**config.mk**
```make
export PLATFORM = ihp-sg13g2
export DESIGN_NAME = mem2_stage_flat
export DESIGN_NICKNAME = d
export VERILOG_FILES = /design/src/rtl/mem2_stage_pkg.sv /design/src/rtl/mem2_stage_if.sv /design/src/rtl/mem2_load_align.sv /design/src/rtl/mem2_stage.sv /design/src/flat_wrapper.sv
export SDC_FILE = /design/constraint.sdc
export NUM_CORES = 1
export LEC_CHECK = 0
export ABC_AREA = 0
export BUFFER_PORTS_ARGS = -buffer_cell sg13g2_buf_2
export CAP_MARGIN = 20
export CORE_MARGIN = 20
export CORE_UTILIZATION = 52
export DETAILED_ROUTE_END_ITERATION = 8
export PLACE_DENSITY_LB_ADDON = 0.25
export SLEW_MARGIN = 20
export SYNTH_ARGS = -nofsm -noshare
export SYNTH_HDL_FRONTEND = slang
export SYNTH_HIERARCHICAL = 1
export SYNTH_SLANG_ARGS = --single-unit
```
**constraint.sdc**
```tcl
create_clock -name clk -period 3.1 [get_ports clk]
set_input_delay 0.62 -clock clk [delete_from_list [all_inputs] [get_ports clk]]
set_output_delay 0.62 -clock clk [all_outputs]
set_load 0.02 [all_outputs]
```
**src/rtl/mem2_stage_pkg.sv**
```systemverilog
// +----------------------------------------------------------------------------+
// | Module   : mem2_stage_pkg                                                  |
// | Purpose  : Shared widths, stall-vector bit positions, load funct3 codes    |
// |            and packed bus layouts for the MEM2 pipeline stage.             |
// | Revision : 1.0 - initial release                                           |
// +----------------------------------------------------------------------------+
`default_nettype none

package mem2_stage_pkg;

   // Bus widths of the three stage-boundary buses
   localparam int MEM12MEM2_WD = 142;
   localparam int MEM22WB_WD   = 71;
   localparam int MEM22ID_WD   = 38;

   // Global stall vector: one bit per pipeline stage
   localparam int STALL_WD = 6;
   localparam int ST_IF    = 0;
   localparam int ST_ID    = 1;
   localparam int ST_EX    = 2;
   localparam int ST_MEM1  = 3;
   localparam int ST_MEM2  = 4;
   localparam int ST_WB    = 5;

   // RV32I load funct3 encodings; the remaining codes fall back to a word load
   typedef enum logic [2:0] {
      F3_LB  = 3'b000,
      F3_LH  = 3'b001,
      F3_LW  = 3'b010,
      F3_LBU = 3'b100,
      F3_LHU = 3'b101
   } load_f3_e;

   // MEM1 -> MEM2 bus, MSB first: valid, pc, rd_we, rd, is_load, funct3, addr_lo, result, rdata
   typedef struct packed {
      logic        valid;
      logic [31:0] pc;
      logic        rd_we;
      logic [4:0]  rd;
      logic        is_load;
      logic [2:0]  funct3;
      logic [2:0]  addr_lo;
      logic [31:0] result;
      logic [63:0] rdata;
   } mem12mem2_t;

   // MEM2 -> WB bus
   typedef struct packed {
      logic        valid;
      logic [31:0] pc;
      logic        rd_we;
      logic [4:0]  rd;
      logic [31:0] wdata;
   } mem22wb_t;

   // MEM2 -> ID bypass bus
   typedef struct packed {
      logic        rd_we;
      logic [4:0]  rd;
      logic [31:0] wdata;
   } mem22id_t;

   // The bypass carries exactly the register-write part of the write-back bus
   function automatic mem22id_t wb_to_id(input mem22wb_t wb);
      mem22id_t id;
      id.rd_we = wb.rd_we;
      id.rd    = wb.rd;
      id.wdata = wb.wdata;
      return id;
   endfunction

endpackage : mem2_stage_pkg

`default_nettype wire

```
**src/rtl/mem2_stage_if.sv**
```systemverilog
// +----------------------------------------------------------------------------+
// | Module   : mem2_stage_if                                                   |
// | Purpose  : Bundles the MEM1->MEM2 input bus and the MEM2->WB / MEM2->ID    |
// |            output buses. 'slave' is the stage view, 'master' the          |
// |            upstream/environment view.                                      |
// | Revision : 1.0 - initial release                                           |
// +----------------------------------------------------------------------------+
`default_nettype none

interface mem2_stage_if;
   import mem2_stage_pkg::*;

   mem12mem2_t mem12mem2_bus;
   mem22wb_t   mem22wb_bus;
   mem22id_t   mem22id_bus;

   modport master (
      output mem12mem2_bus,
      input  mem22wb_bus,
      input  mem22id_bus
   );

   modport slave (
      input  mem12mem2_bus,
      output mem22wb_bus,
      output mem22id_bus
   );

endinterface : mem2_stage_if

`default_nettype wire

```
**src/rtl/mem2_load_align.sv**
```systemverilog
// +----------------------------------------------------------------------------+
// | Module   : mem2_load_align                                                 |
// | Purpose  : Picks the addressed byte/half/word out of the 64-bit SRAM       |
// |            doubleword and sign- or zero-extends it to 32 bits.            |
// |            Misaligned half/word offsets are aligned down.                  |
// | Revision : 1.0 - initial release                                           |
// +----------------------------------------------------------------------------+
`default_nettype none

module mem2_load_align
   import mem2_stage_pkg::*;
(
   input  wire  [63:0] i_rdata,
   input  wire  [2:0]  i_funct3,
   input  wire  [2:0]  i_addr_lo,
   output logic [31:0] o_data
);

   logic [7:0]  w_byte;
   logic [15:0] w_half;
   logic [31:0] w_word;

   // Lane selection: byte uses all offset bits, half drops bit 0, word keeps only bit 2
   always_comb begin
      w_byte = i_rdata[{i_addr_lo, 3'b000} +: 8];
      w_half = i_rdata[{i_addr_lo[2:1], 4'b0000} +: 16];
      w_word = i_rdata[{i_addr_lo[2], 5'b00000} +: 32];
   end

   // Extension by load type; reserved funct3 codes behave as LW
   always_comb begin
      o_data = w_word;
      case (i_funct3)
         F3_LB:   o_data = {{24{w_byte[7]}}, w_byte};
         F3_LBU:  o_data = {24'd0, w_byte};
         F3_LH:   o_data = {{16{w_half[15]}}, w_half};
         F3_LHU:  o_data = {16'd0, w_half};
         default: o_data = w_word;
      endcase
   end

endmodule : mem2_load_align

`default_nettype wire

```
**src/rtl/mem2_stage.sv**
```systemverilog
// +----------------------------------------------------------------------------+
// | Module   : mem2_stage                                                      |
// | Purpose  : Second memory stage of the RV32I pipeline. Registers the MEM1   |
// |            bus, extracts load data, drives the write-back bus and an       |
// |            optional bypass bus to ID. Obeys global stall and flush.        |
// | Config   : MEM2_FWD_EN - when defined, the ID bypass bus is driven;        |
// |            otherwise it is tied to zero.                                   |
// | Revision : 1.0 - initial release                                           |
// +----------------------------------------------------------------------------+
`default_nettype none

module mem2_stage
   import mem2_stage_pkg::*;
(
   input wire                clk,
   input wire                rst_n,
   input wire                flush,
   input wire [STALL_WD-1:0] stall,
   mem2_stage_if.slave       bus
);

   mem12mem2_t  r_stage;
   logic [31:0] w_load_data;
   logic [31:0] w_wdata;
   logic        w_rd_we;
   mem22wb_t    w_wb;
   logic        w_unused_stall;

   // Stage register: flush beats a MEM2 hold, a MEM2 hold beats a MEM1 bubble
   always_ff @(posedge clk or negedge rst_n) begin
      if (!rst_n) begin
         r_stage <= '0;
      end else if (flush) begin
         r_stage <= '0;
      end else if (stall[ST_MEM2]) begin
         r_stage <= r_stage;
      end else if (stall[ST_MEM1]) begin
         r_stage <= '0;
      end else begin
         r_stage <= bus.mem12mem2_bus;
      end
   end

   mem2_load_align u_load_align (
      .i_rdata   (r_stage.rdata),
      .i_funct3  (r_stage.funct3),
      .i_addr_lo (r_stage.addr_lo),
      .o_data    (w_load_data)
   );

   // Write data: aligned load data for loads, ALU result otherwise
   always_comb begin
      w_wdata = r_stage.result;
      if (r_stage.is_load) begin
         w_wdata = w_load_data;
      end
   end

   assign w_rd_we = r_stage.valid & r_stage.rd_we;

   // Write-back bus packed purely from the stage register (no input-to-output path)
   always_comb begin
      w_wb       = '0;
      w_wb.valid = r_stage.valid;
      w_wb.pc    = r_stage.pc;
      w_wb.rd_we = w_rd_we;
      w_wb.rd    = r_stage.rd;
      w_wb.wdata = w_wdata;
   end

   assign bus.mem22wb_bus = w_wb;

`ifdef MEM2_FWD_EN
   assign bus.mem22id_bus = wb_to_id(w_wb);
`else
   assign bus.mem22id_bus = '0;
`endif

   // Stall bits belonging to other stages are not used here
   assign w_unused_stall = ^{stall[ST_WB], stall[ST_EX:ST_IF]};

endmodule : mem2_stage

`default_nettype wire

```
**src/flat_wrapper.sv**
```systemverilog
// flat-port wrapper written by rule: the top's interface ports become plain ports
module mem2_stage_flat import mem2_stage_pkg::*;
  (clk, rst_n, flush, stall, bus_mem12mem2_bus, bus_mem22wb_bus, bus_mem22id_bus);
  mem2_stage_if bus_i ();
  input wire clk;
  input wire rst_n;
  input wire flush;
  input wire [STALL_WD-1:0] stall;
  input wire logic [$bits(bus_i.mem12mem2_bus)-1:0] bus_mem12mem2_bus;
  output wire logic [$bits(bus_i.mem22wb_bus)-1:0] bus_mem22wb_bus;
  output wire logic [$bits(bus_i.mem22id_bus)-1:0] bus_mem22id_bus;
  assign bus_i.mem12mem2_bus = bus_mem12mem2_bus;
  assign bus_mem22wb_bus = bus_i.mem22wb_bus;
  assign bus_mem22id_bus = bus_i.mem22id_bus;
  mem2_stage u_core (.clk(clk), .rst_n(rst_n), .flush(flush), .stall(stall), .bus(bus_i));
endmodule
```
# --- After elaboration in Yosys (flattened, before gate mapping) ---
# Index checks and enable logic that the tools add are counted.
classes:
  eq_ne: 4
  bitwise: 1
  n_mux: 5
  shifts: 3
  reduce_logical: 1
ops:
  columns: ["operator", "n"]
  rows:
  - ["$mux 142", 3]
  - ["$pmux 32 s4", 1]
  - ["$shiftx 64x7->16", 1]
  - ["$shiftx 64x7->32", 1]
  - ["$shiftx 64x7->8", 1]
  - ["$mux 32", 1]
  - ["$eq 3x3->1 const B", 2]
  - ["$eq 3x1->1 const B", 1]
  - ["$logic_not 3->1", 1]
  - ["$ne 2x2->1 const B", 1]
  - ["$and 1x1->1", 1]
word_totals:
  out_inout_bits: 109
  reg_bits: 142
  elab_cells: 23

# --- Depth between registers and ports, before layout ---
# Gate-level depths: netlist of run 1.
depth:
  word_depth: 3
  mapped_depth: 8
  ltp_nobuf: 5

# --- By module ---
# Netlist of run 1, hierarchy kept.
by_module_without_submodules:
  columns: ["module", "area_each_um2", "seq_area_each_um2", "instances", "cells_per_inst"]
  rows:
  - ["mem2_stage", 13257.8, 6956.4, 1, 748]
  - ["mem2_load_align", 2211.2, 0.0, 1, 183]

# --- Worst setup path after synthesis of run 1 ---
# No wires, ideal clock.
synth_timing:
  path_type: "flip-flop to output port"
  startpoint: "reg u_core/r_stage[98] (netlist bit)"
  endpoint: "out bus_mem22wb_bus[24]"
  setup_slack_ns: 1.345
  path_buffers: 3
  path_stages_with_launch: 9
  arrival_ns: 1.135
  t_required_ns: 2.480
  cell_sequence: "dfrbpq_1 -> buf_16 -> mux4_1 -> mux2_1 -> and2_1 -> buf_4 -> buf_8 -> a21o_1 -> mux2_1"
synth_between:
  elab_chain_cells: 3
  word_cells_on_any_way: 5
synth_lines:
  columns: ["element", "line_no", "text"]
  rows:
  - ["from (decl)", "mem2_stage.sv:22", "mem12mem2_t r_stage;"]
  - ["from (signal assigned)", "mem2_stage.sv:36", "r_stage <= r_stage;"]
  - ["from (signal assigned)", "mem2_stage.sv:40", "r_stage <= bus.mem12mem2_bus;"]
  - ["$shiftx 64x7->32 (tied with other cells)", "mem2_load_align.sv:27", "w_word = i_rdata[{i_addr_lo[2], 5'b00000} +: 32];"]
  - ["$pmux 32 s4 *", "mem2_load_align.sv:33", "case (i_funct3)"]
  - ["via u_core.w_load_data[24]", "mem2_stage.sv:23", "logic [31:0] w_load_data;"]
  - ["$mux 32 *", "mem2_stage.sv:54", "if (r_stage.is_load) begin"]
  - ["to (decl)", "flat_wrapper.sv:10", "output wire logic [$bits(bus_i.mem22wb_bus)-1:0] bus_mem22wb_bus;"]
# The timed path passes the listed nets; every way through them passes the cells marked *.

# --- Worst setup path in the final report of run 1 ---
layout_timing:
  startpoint: "reg u_core/r_stage[98] (netlist bit)"
  endpoint: "out bus_mem22wb_bus[1]"
# The elaborated chain is that of the path after synthesis.

==> flow_metrics.env, run 1 <==
export IMPL_maxCapViolations=0
export IMPL_peakVddDrop_uv=5850
export IMPL_finalCritPeriodShare_pct=83.9
export IMPL_hold_viol=0
export IMPL_cts_tree="done"
export IMPL_yosys_area_top_type_share_pct=45.0
export IMPL_p_leak_nw=748
export IMPL_metal3_length_mm=16.9
export IMPL_fmax_mhz=384
export IMPL_critPathTopFamily="buffers and inverters"
export IMPL_gp_congestion=0.602
export IMPL_overflow=0
export IMPL_crit_type="reg -> out"
export IMPL_fin_setup_tns_ps=0
export IMPL_drtAntennaViolNets=0
export IMPL_drc=0
export IMPL_total_power_mw=5.28
export IMPL_clockRootBuffer="buf_8"
export IMPL_crit_path_cell_trace="buf_1, buf_1, mux2_1, or2_1, nand4_1, a22oi_1, mux2_1, buf_2"
export IMPL_ys_seq_elements=142
export IMPL_wl_metal2_mm=18.6
export IMPL_switching_share_pct=17.9
export IMPL_dr_first_iter_drc_count=324
export IMPL_grt_pass1_wl_mm=54.1
export IMPL_worst_slew_pin_slew_ps=342
export IMPL_synth_top_area_cell="dfrbpq_1"
export IMPL_clock_sinks=142
export IMPL_synth_flop_cell="dfrbpq_1"
export IMPL_port_buffer_count=217
export IMPL_antennaDiodeCount=0
export IMPL_grt_usage_pct=10.5
export IMPL_cp_arrival_ps=1980
export IMPL_synthesis_area_um2=15500
export IMPL_grt_pass1_vias=7581
export IMPL_ctsResizeCount=0
export IMPL_cts_made_buffers=49
export IMPL_switchingPower_uw=946
export IMPL_p_int_mw=4.33
export IMPL_fin_crit_ps=2600
export IMPL_pwr_share_clk_pct=42.0
export IMPL_dieHeight_um=212
export IMPL_syn2layout_area_growth_pct=21.5
export IMPL_power_density_nw_per_um2=281
export IMPL_io_pins=260
export IMPL_netlist_top_cells_area="dfrbpq_1 45%, nand3b_1 12%, nand2b_1 9.6%"
export IMPL_skew_ps=0
export IMPL_drtPass1Iterations=5
export IMPL_yosysSeqAreaShare_pct=45.0
export IMPL_synth_area_per_cell_um2=16.6
export IMPL_violations="fanout limit"
export IMPL_route_metal4_wl_mm=1.05
export IMPL_finalSetupViolCount=0
export IMPL_start_util_pct=54.0
export IMPL_antenna_found_initial=0
export IMPL_power_share_sequential_pct=49.1
export IMPL_vias=7291
export IMPL_fillCellCount=1419
export IMPL_cp_slowest_cell="dfrbpq_1"
export IMPL_htree_levels=5
export IMPL_die_w_um=212
export IMPL_slowest_delay_ps=300
export IMPL_die_area_um2=45100
export IMPL_drive_gt1_share_pct=21.8
export IMPL_drv_fanout=1
export IMPL_required_ps=2480
export IMPL_yosysWarnings=5
export IMPL_fin_cells=1227
export IMPL_worstSkewPairLatency_ps=370
export IMPL_nWellTaps=0
export IMPL_worst_setup_path_start_kind="flip-flop"
export IMPL_rsz0062_at_grt="no"
export IMPL_postCtsSetupRepairBufs=0
export IMPL_clk_pin_slew_ps=30
export IMPL_grt_max_degree=17
export IMPL_drt_wl_total_mm=36.6
export IMPL_fp_row_count=44
export IMPL_comb_power_share_pct=8.9
export IMPL_fin_nets=1366
export IMPL_syn_inst=931
export IMPL_place_inst=1164
export IMPL_slew_viol_final=0
export IMPL_clockBufferDepth=3
export IMPL_cts_hold_buf=0
export IMPL_maxSlewHeadroom_pct=86.3
export IMPL_via_per_inst=5.94
export IMPL_core_area_um2=28700
export IMPL_status="finished, violations left"
export IMPL_min_delay_path_class="reg -> reg"
export IMPL_worst_path_buf_inv=3
export IMPL_dp_hpwl_mm=29.4
export IMPL_wire_per_inst_um=29.8
export IMPL_synth_distinct_cells=24
export IMPL_crit_fanout=8
export IMPL_worstSetupEndpointType="primary output"
## kinds of logic (layout without fill, tap and decap cells)
kind of cell | after synthesis | in the layout | synth area share, %
AOI/OAI and AO/OA | 185 | 185 | 11.4
buffers and inverters | 163 | 422 | 9.79
DFF | 142 | 142 | 45.0
muxes | 71 | 71 | 8.97
other | 1 | 38 | 0.0469
and+or+nand+nor | 369 | 369 | 24.8
## cells in the final DEF, fill, tap and decap left out, drive strengths merged
| master | n |
|---|---|
| a21o | 17 |
| a21oi | 1 |
| a22oi | 14 |
| and2 | 2 |
| buf | 405 |
| dfrbpq | 142 |
| inv | 17 |
| mux2 | 66 |
| mux4 | 5 |
| nand2 | 11 |
| nand2b | 164 |
| nand3 | 5 |
| nand3b | 144 |
| nand4 | 8 |
| nor2 | 17 |
| nor2b | 12 |
| o21ai | 153 |
| or2 | 6 |
| tielo | 38 |
## synth_stat cells (4+ instances only)
master,count
nand3_1,5
buf_1,118
o21ai_1,153
nand3b_1,144
mux4_1,5
nand4_1,8
or2_1,6
buf_8,14
dfrbpq_1,142
nor2_1,17
a21o_1,17
nor2b_1,11
nand2b_1,164
a22oi_1,14
buf_4,4
buf_2,23
mux2_1,66
nand2_1,11
## state kept, by name (all words and copies together) (netlist names)
signal and count:
u_core/bus.mem22wb_bus 38, u_core/r_stage 104
## power by group through the flow
stage | sequential, mW | combinational, mW | clock (mW)
after floorplan | 2.60 | 0.316 | 0
after global routing | 2.60 | 0.508 | 2.32
final | 2.59 | 0.469 | 2.21
after detailed placement | 2.61 | 0.463 | 0
after CTS | 2.59 | 0.465 | 2.23
after global placement | 2.61 | 0.458 | 0
## worst min-delay path, stage by stage, from the launching register on
cell      delay, ps
dfrbpq_1        170
nand3b_1         50
o21ai_1          40
## routing by layer
layer	vias to the layer above	share of wire (%)	track usage [%]
Metal1	3797	-	-
Metal4	0	2.9	0.237
Metal3	173	46	17.4
Metal2	3321	51	25.4
Metal5	-	0	0
## layout make-up
type	count	area (µm²)	share of cell area, %
clock inverter	14	76.2	0.405
timing repair buffer	356	2980	15.8
tie	38	276	1.47
sequential	142	6960	37.0
multi-input combinational	625	6990	37.2
clock buffer	49	1500	8.00
inverter	3	16.3	0.0869
## through the flow
stage	hold slack (ps)	worst slack, ps	utilization, %	cell area [µm²]
floorplan	271	1340	-	15700
global placement	284	925	60.1	17200
detailed placement	287	856	60.1	17200
CTS	296	473	65.6	18800
global route	302	385	65.6	18800
finish	294	498	65.6	18800
## worst paths after layout
path	from	endpoint	slack, ps	cells past startpoint
setup / recovery	u_core/r_stage[98]$_DFFE_PN0P_	bus_mem22wb_bus[1]	500	8
hold / removal	u_core/bus.mem22wb_bus[34]$_DFFE_PN0P_	u_core/bus.mem22wb_bus[34]$_DFFE_PN0P_	290	2
setup reg to reg	u_core/r_stage[98]$_DFFE_PN0P_	u_core/r_stage[98]$_DFFE_PN0P_	2230	3
hold reg to reg	u_core/bus.mem22wb_bus[34]$_DFFE_PN0P_	u_core/bus.mem22wb_bus[34]$_DFFE_PN0P_	290	2
max in group asynchronous	rst_n	u_core/r_stage[22]$_DFFE_PN0P_	1770	4
min in group asynchronous	rst_n	u_core/r_stage[98]$_DFFE_PN0P_	530	1
No activity file was read; power rests on OpenSTA's default activity.
==> inputs of run 2 (changes only) <==
==> constraint.sdc (replaced) <==
create_clock -name clk -period 2.5 [get_ports clk]
set_input_delay 0.5 -clock clk [delete_from_list [all_inputs] [get_ports clk]]
set_output_delay 0.5 -clock clk [all_outputs]
set_load 0.02 [all_outputs]
==> run 2 against run 1 <==
The flow still finishes with violations (fanout limit). First-iteration DRC count increased by 7.7%. Combinational power increased by 24%. Count of clock-buffer cells in the layout unchanged. Core utilization about the same. Sequential power increased by 24%. Clock skew unchanged. Power increased by 24%. Worst setup slack got worse by 330 ps. Critical path depth unchanged. Sequential share of layout area about the same. Routed wire length decreased by 0.29%. Global-route usage decreased by 0.11 points. Critical endpoint is now bus_mem22wb_bus[3]. Largest cell class unchanged.
==> flow_metrics.env, run 2 (synthesis results as in run 1) <==
export IMPL_fin_setup_tns_ps=0
export IMPL_place_inst=1161
export IMPL_clk_pin_slew_ps=30
export IMPL_cts_hold_buf=0
export IMPL_fin_nets=1363
export IMPL_worstSkewPairLatency_ps=370
export IMPL_port_buffer_count=217
export IMPL_drv_fanout=1
export IMPL_fmax_mhz=429
export IMPL_required_ps=2000
export IMPL_fin_cells=1224
export IMPL_clockRootBuffer="buf_8"
export IMPL_grt_pass1_wl_mm=53.4
export IMPL_largest_reg_flops=104
export IMPL_power_density_nw_per_um2=348
export IMPL_r2r_slack_ps=1760
export IMPL_crit_type="reg -> out"
export IMPL_skew_ps=0
export IMPL_fp_row_count=44
export IMPL_antenna_found_initial=0
export IMPL_drtPass1Iterations=5
export IMPL_maxSlewHeadroom_pct=86.5
export IMPL_nWellTaps=0
export IMPL_status="finished, violations left"
export IMPL_p_leak_nw=740
export IMPL_dr_first_iter_drc_count=349
export IMPL_grt_usage_pct=10.4
export IMPL_die_w_um=212
export IMPL_ctsResizeCount=1
export IMPL_total_power_mw=6.53
export IMPL_cts_made_buffers=49
export IMPL_drc=0
export IMPL_drt_wl_total_mm=36.5
export IMPL_slew_viol_final=0
export IMPL_overflow=0
export IMPL_core_area_um2=28700
export IMPL_worst_slew_pin_slew_ps=339
export IMPL_worst_setup_path_start_kind="flip-flop"
export IMPL_min_delay_path_class="reg -> reg"
export IMPL_drive_gt1_share_pct=22.3
export IMPL_dieHeight_um=212
export IMPL_final_cell_mix="222 x buf_2, 164 x nand2b_1, 153 x o21ai_1"
export IMPL_cts_tree="done"
export IMPL_peakVddDrop_uv=12900
export IMPL_crit_fanout=8
export IMPL_wire_per_inst_um=29.8
export IMPL_largest_register="u_core/r_stage"
export IMPL_die_area_um2=45100
export IMPL_dp_hpwl_mm=29.5
export IMPL_fin_crit_ps=2330
export IMPL_clock_sinks=142
export IMPL_grt_pass1_vias=7551
export IMPL_io_pins=260
export IMPL_hold_viol=0
export IMPL_clockBufferDepth=3
export IMPL_start_util_pct=54.0
export IMPL_finalCritPeriodShare_pct=93.3
export IMPL_via_per_inst=6.00
export IMPL_fin_util_pct=65.5
export IMPL_mostFrequentLayoutCell="buf_2"
export IMPL_syn2layout_area_growth_pct=21.4
export IMPL_drtAntennaViolNets=0
export IMPL_rsz0062_at_grt="no"
export IMPL_cp_arrival_ps=1830
export IMPL_finalSetupViolCount=0
export IMPL_grt_max_degree=17
export IMPL_postCtsSetupRepairBufs=0
export IMPL_fin_hold_ws_ps=293
export IMPL_maxCapViolations=0
export IMPL_antennaDiodeCount=0
export IMPL_worstSetupEndpointType="primary output"
export IMPL_htree_levels=5
export IMPL_gp_congestion=0.605
export IMPL_violations="fanout limit"
export IMPL_vias=7347
==> run 2: cell count changes in the layout (fill, tap and decap cells not counted) <==
cell	before	now
buf_1	138	131
buf_2	218	222
dfrbpq_1	142	141
dfrbpq_2	0	1
==> run 2: through the flow <==
step           area, µm²  setup WS, ps
6_report           18800           168
3_3_place_gp       17200           445
3_5_place_dp       17200           402
5_1_grt            18800          90.2
4_1_cts            18800          41.0
2_1_floorplan      15700           865
==> run 2: area by class of cell <==
| cell class | instances | area (µm²) |
|---|---|---|
| fill | 1468 | 9870 |
| multi-input combinational | 625 | 6990 |
| sequential | 142 | 6960 |
| timing repair buffer | 353 | 2960 |
| clock buffer | 49 | 1500 |
| tie | 38 | 276 |
| clock inverter | 14 | 76.2 |
| inverter | 3 | 16.3 |
==> run 2: per-layer routing <==
metal	GRT usage, %	vias up	wire length (µm)
Metal1	-	3791	-
Metal2	25.0	3368	18300
Metal3	17.4	184	17100
Metal4	0.168	4	1010
Metal5	0	-	4
==> run 2: power breakdown <==
part	switching, mW	internal, mW
clock	0.819	1.91
sequential	0.0347	3.18
combinational	0.306	0.275
total	1.16	5.37
==> run 2: worst paths after layout <==
kind | start | to | depth (start not counted)
min in group asynchronous | rst_n | u_core/r_stage[13]$_DFFE_PN0P_ | 1
max | u_core/r_stage[98]$_DFFE_PN0P_ | bus_mem22wb_bus[3] | 8
max reg2reg | u_core/r_stage[98]$_DFFE_PN0P_ | u_core/r_stage[98]$_DFFE_PN0P_ | 3
min reg2reg | u_core/bus.mem22wb_bus[58]$_DFFE_PN0P_ | u_core/bus.mem22wb_bus[58]$_DFFE_PN0P_ | 2
max in group asynchronous | rst_n | u_core/r_stage[83]$_DFFE_PN0P_ | 4
min | u_core/bus.mem22wb_bus[58]$_DFFE_PN0P_ | u_core/bus.mem22wb_bus[58]$_DFFE_PN0P_ | 2
==> run 2: worst max-delay path, cell delays in order (launching register included) <==
cell      delay (ps)
dfrbpq_2         270
buf_2            190
buf_2            180
buf_1            160
mux2_1           210
nor2_1            90
a22oi_1          120
mux2_1           140
buf_2            100
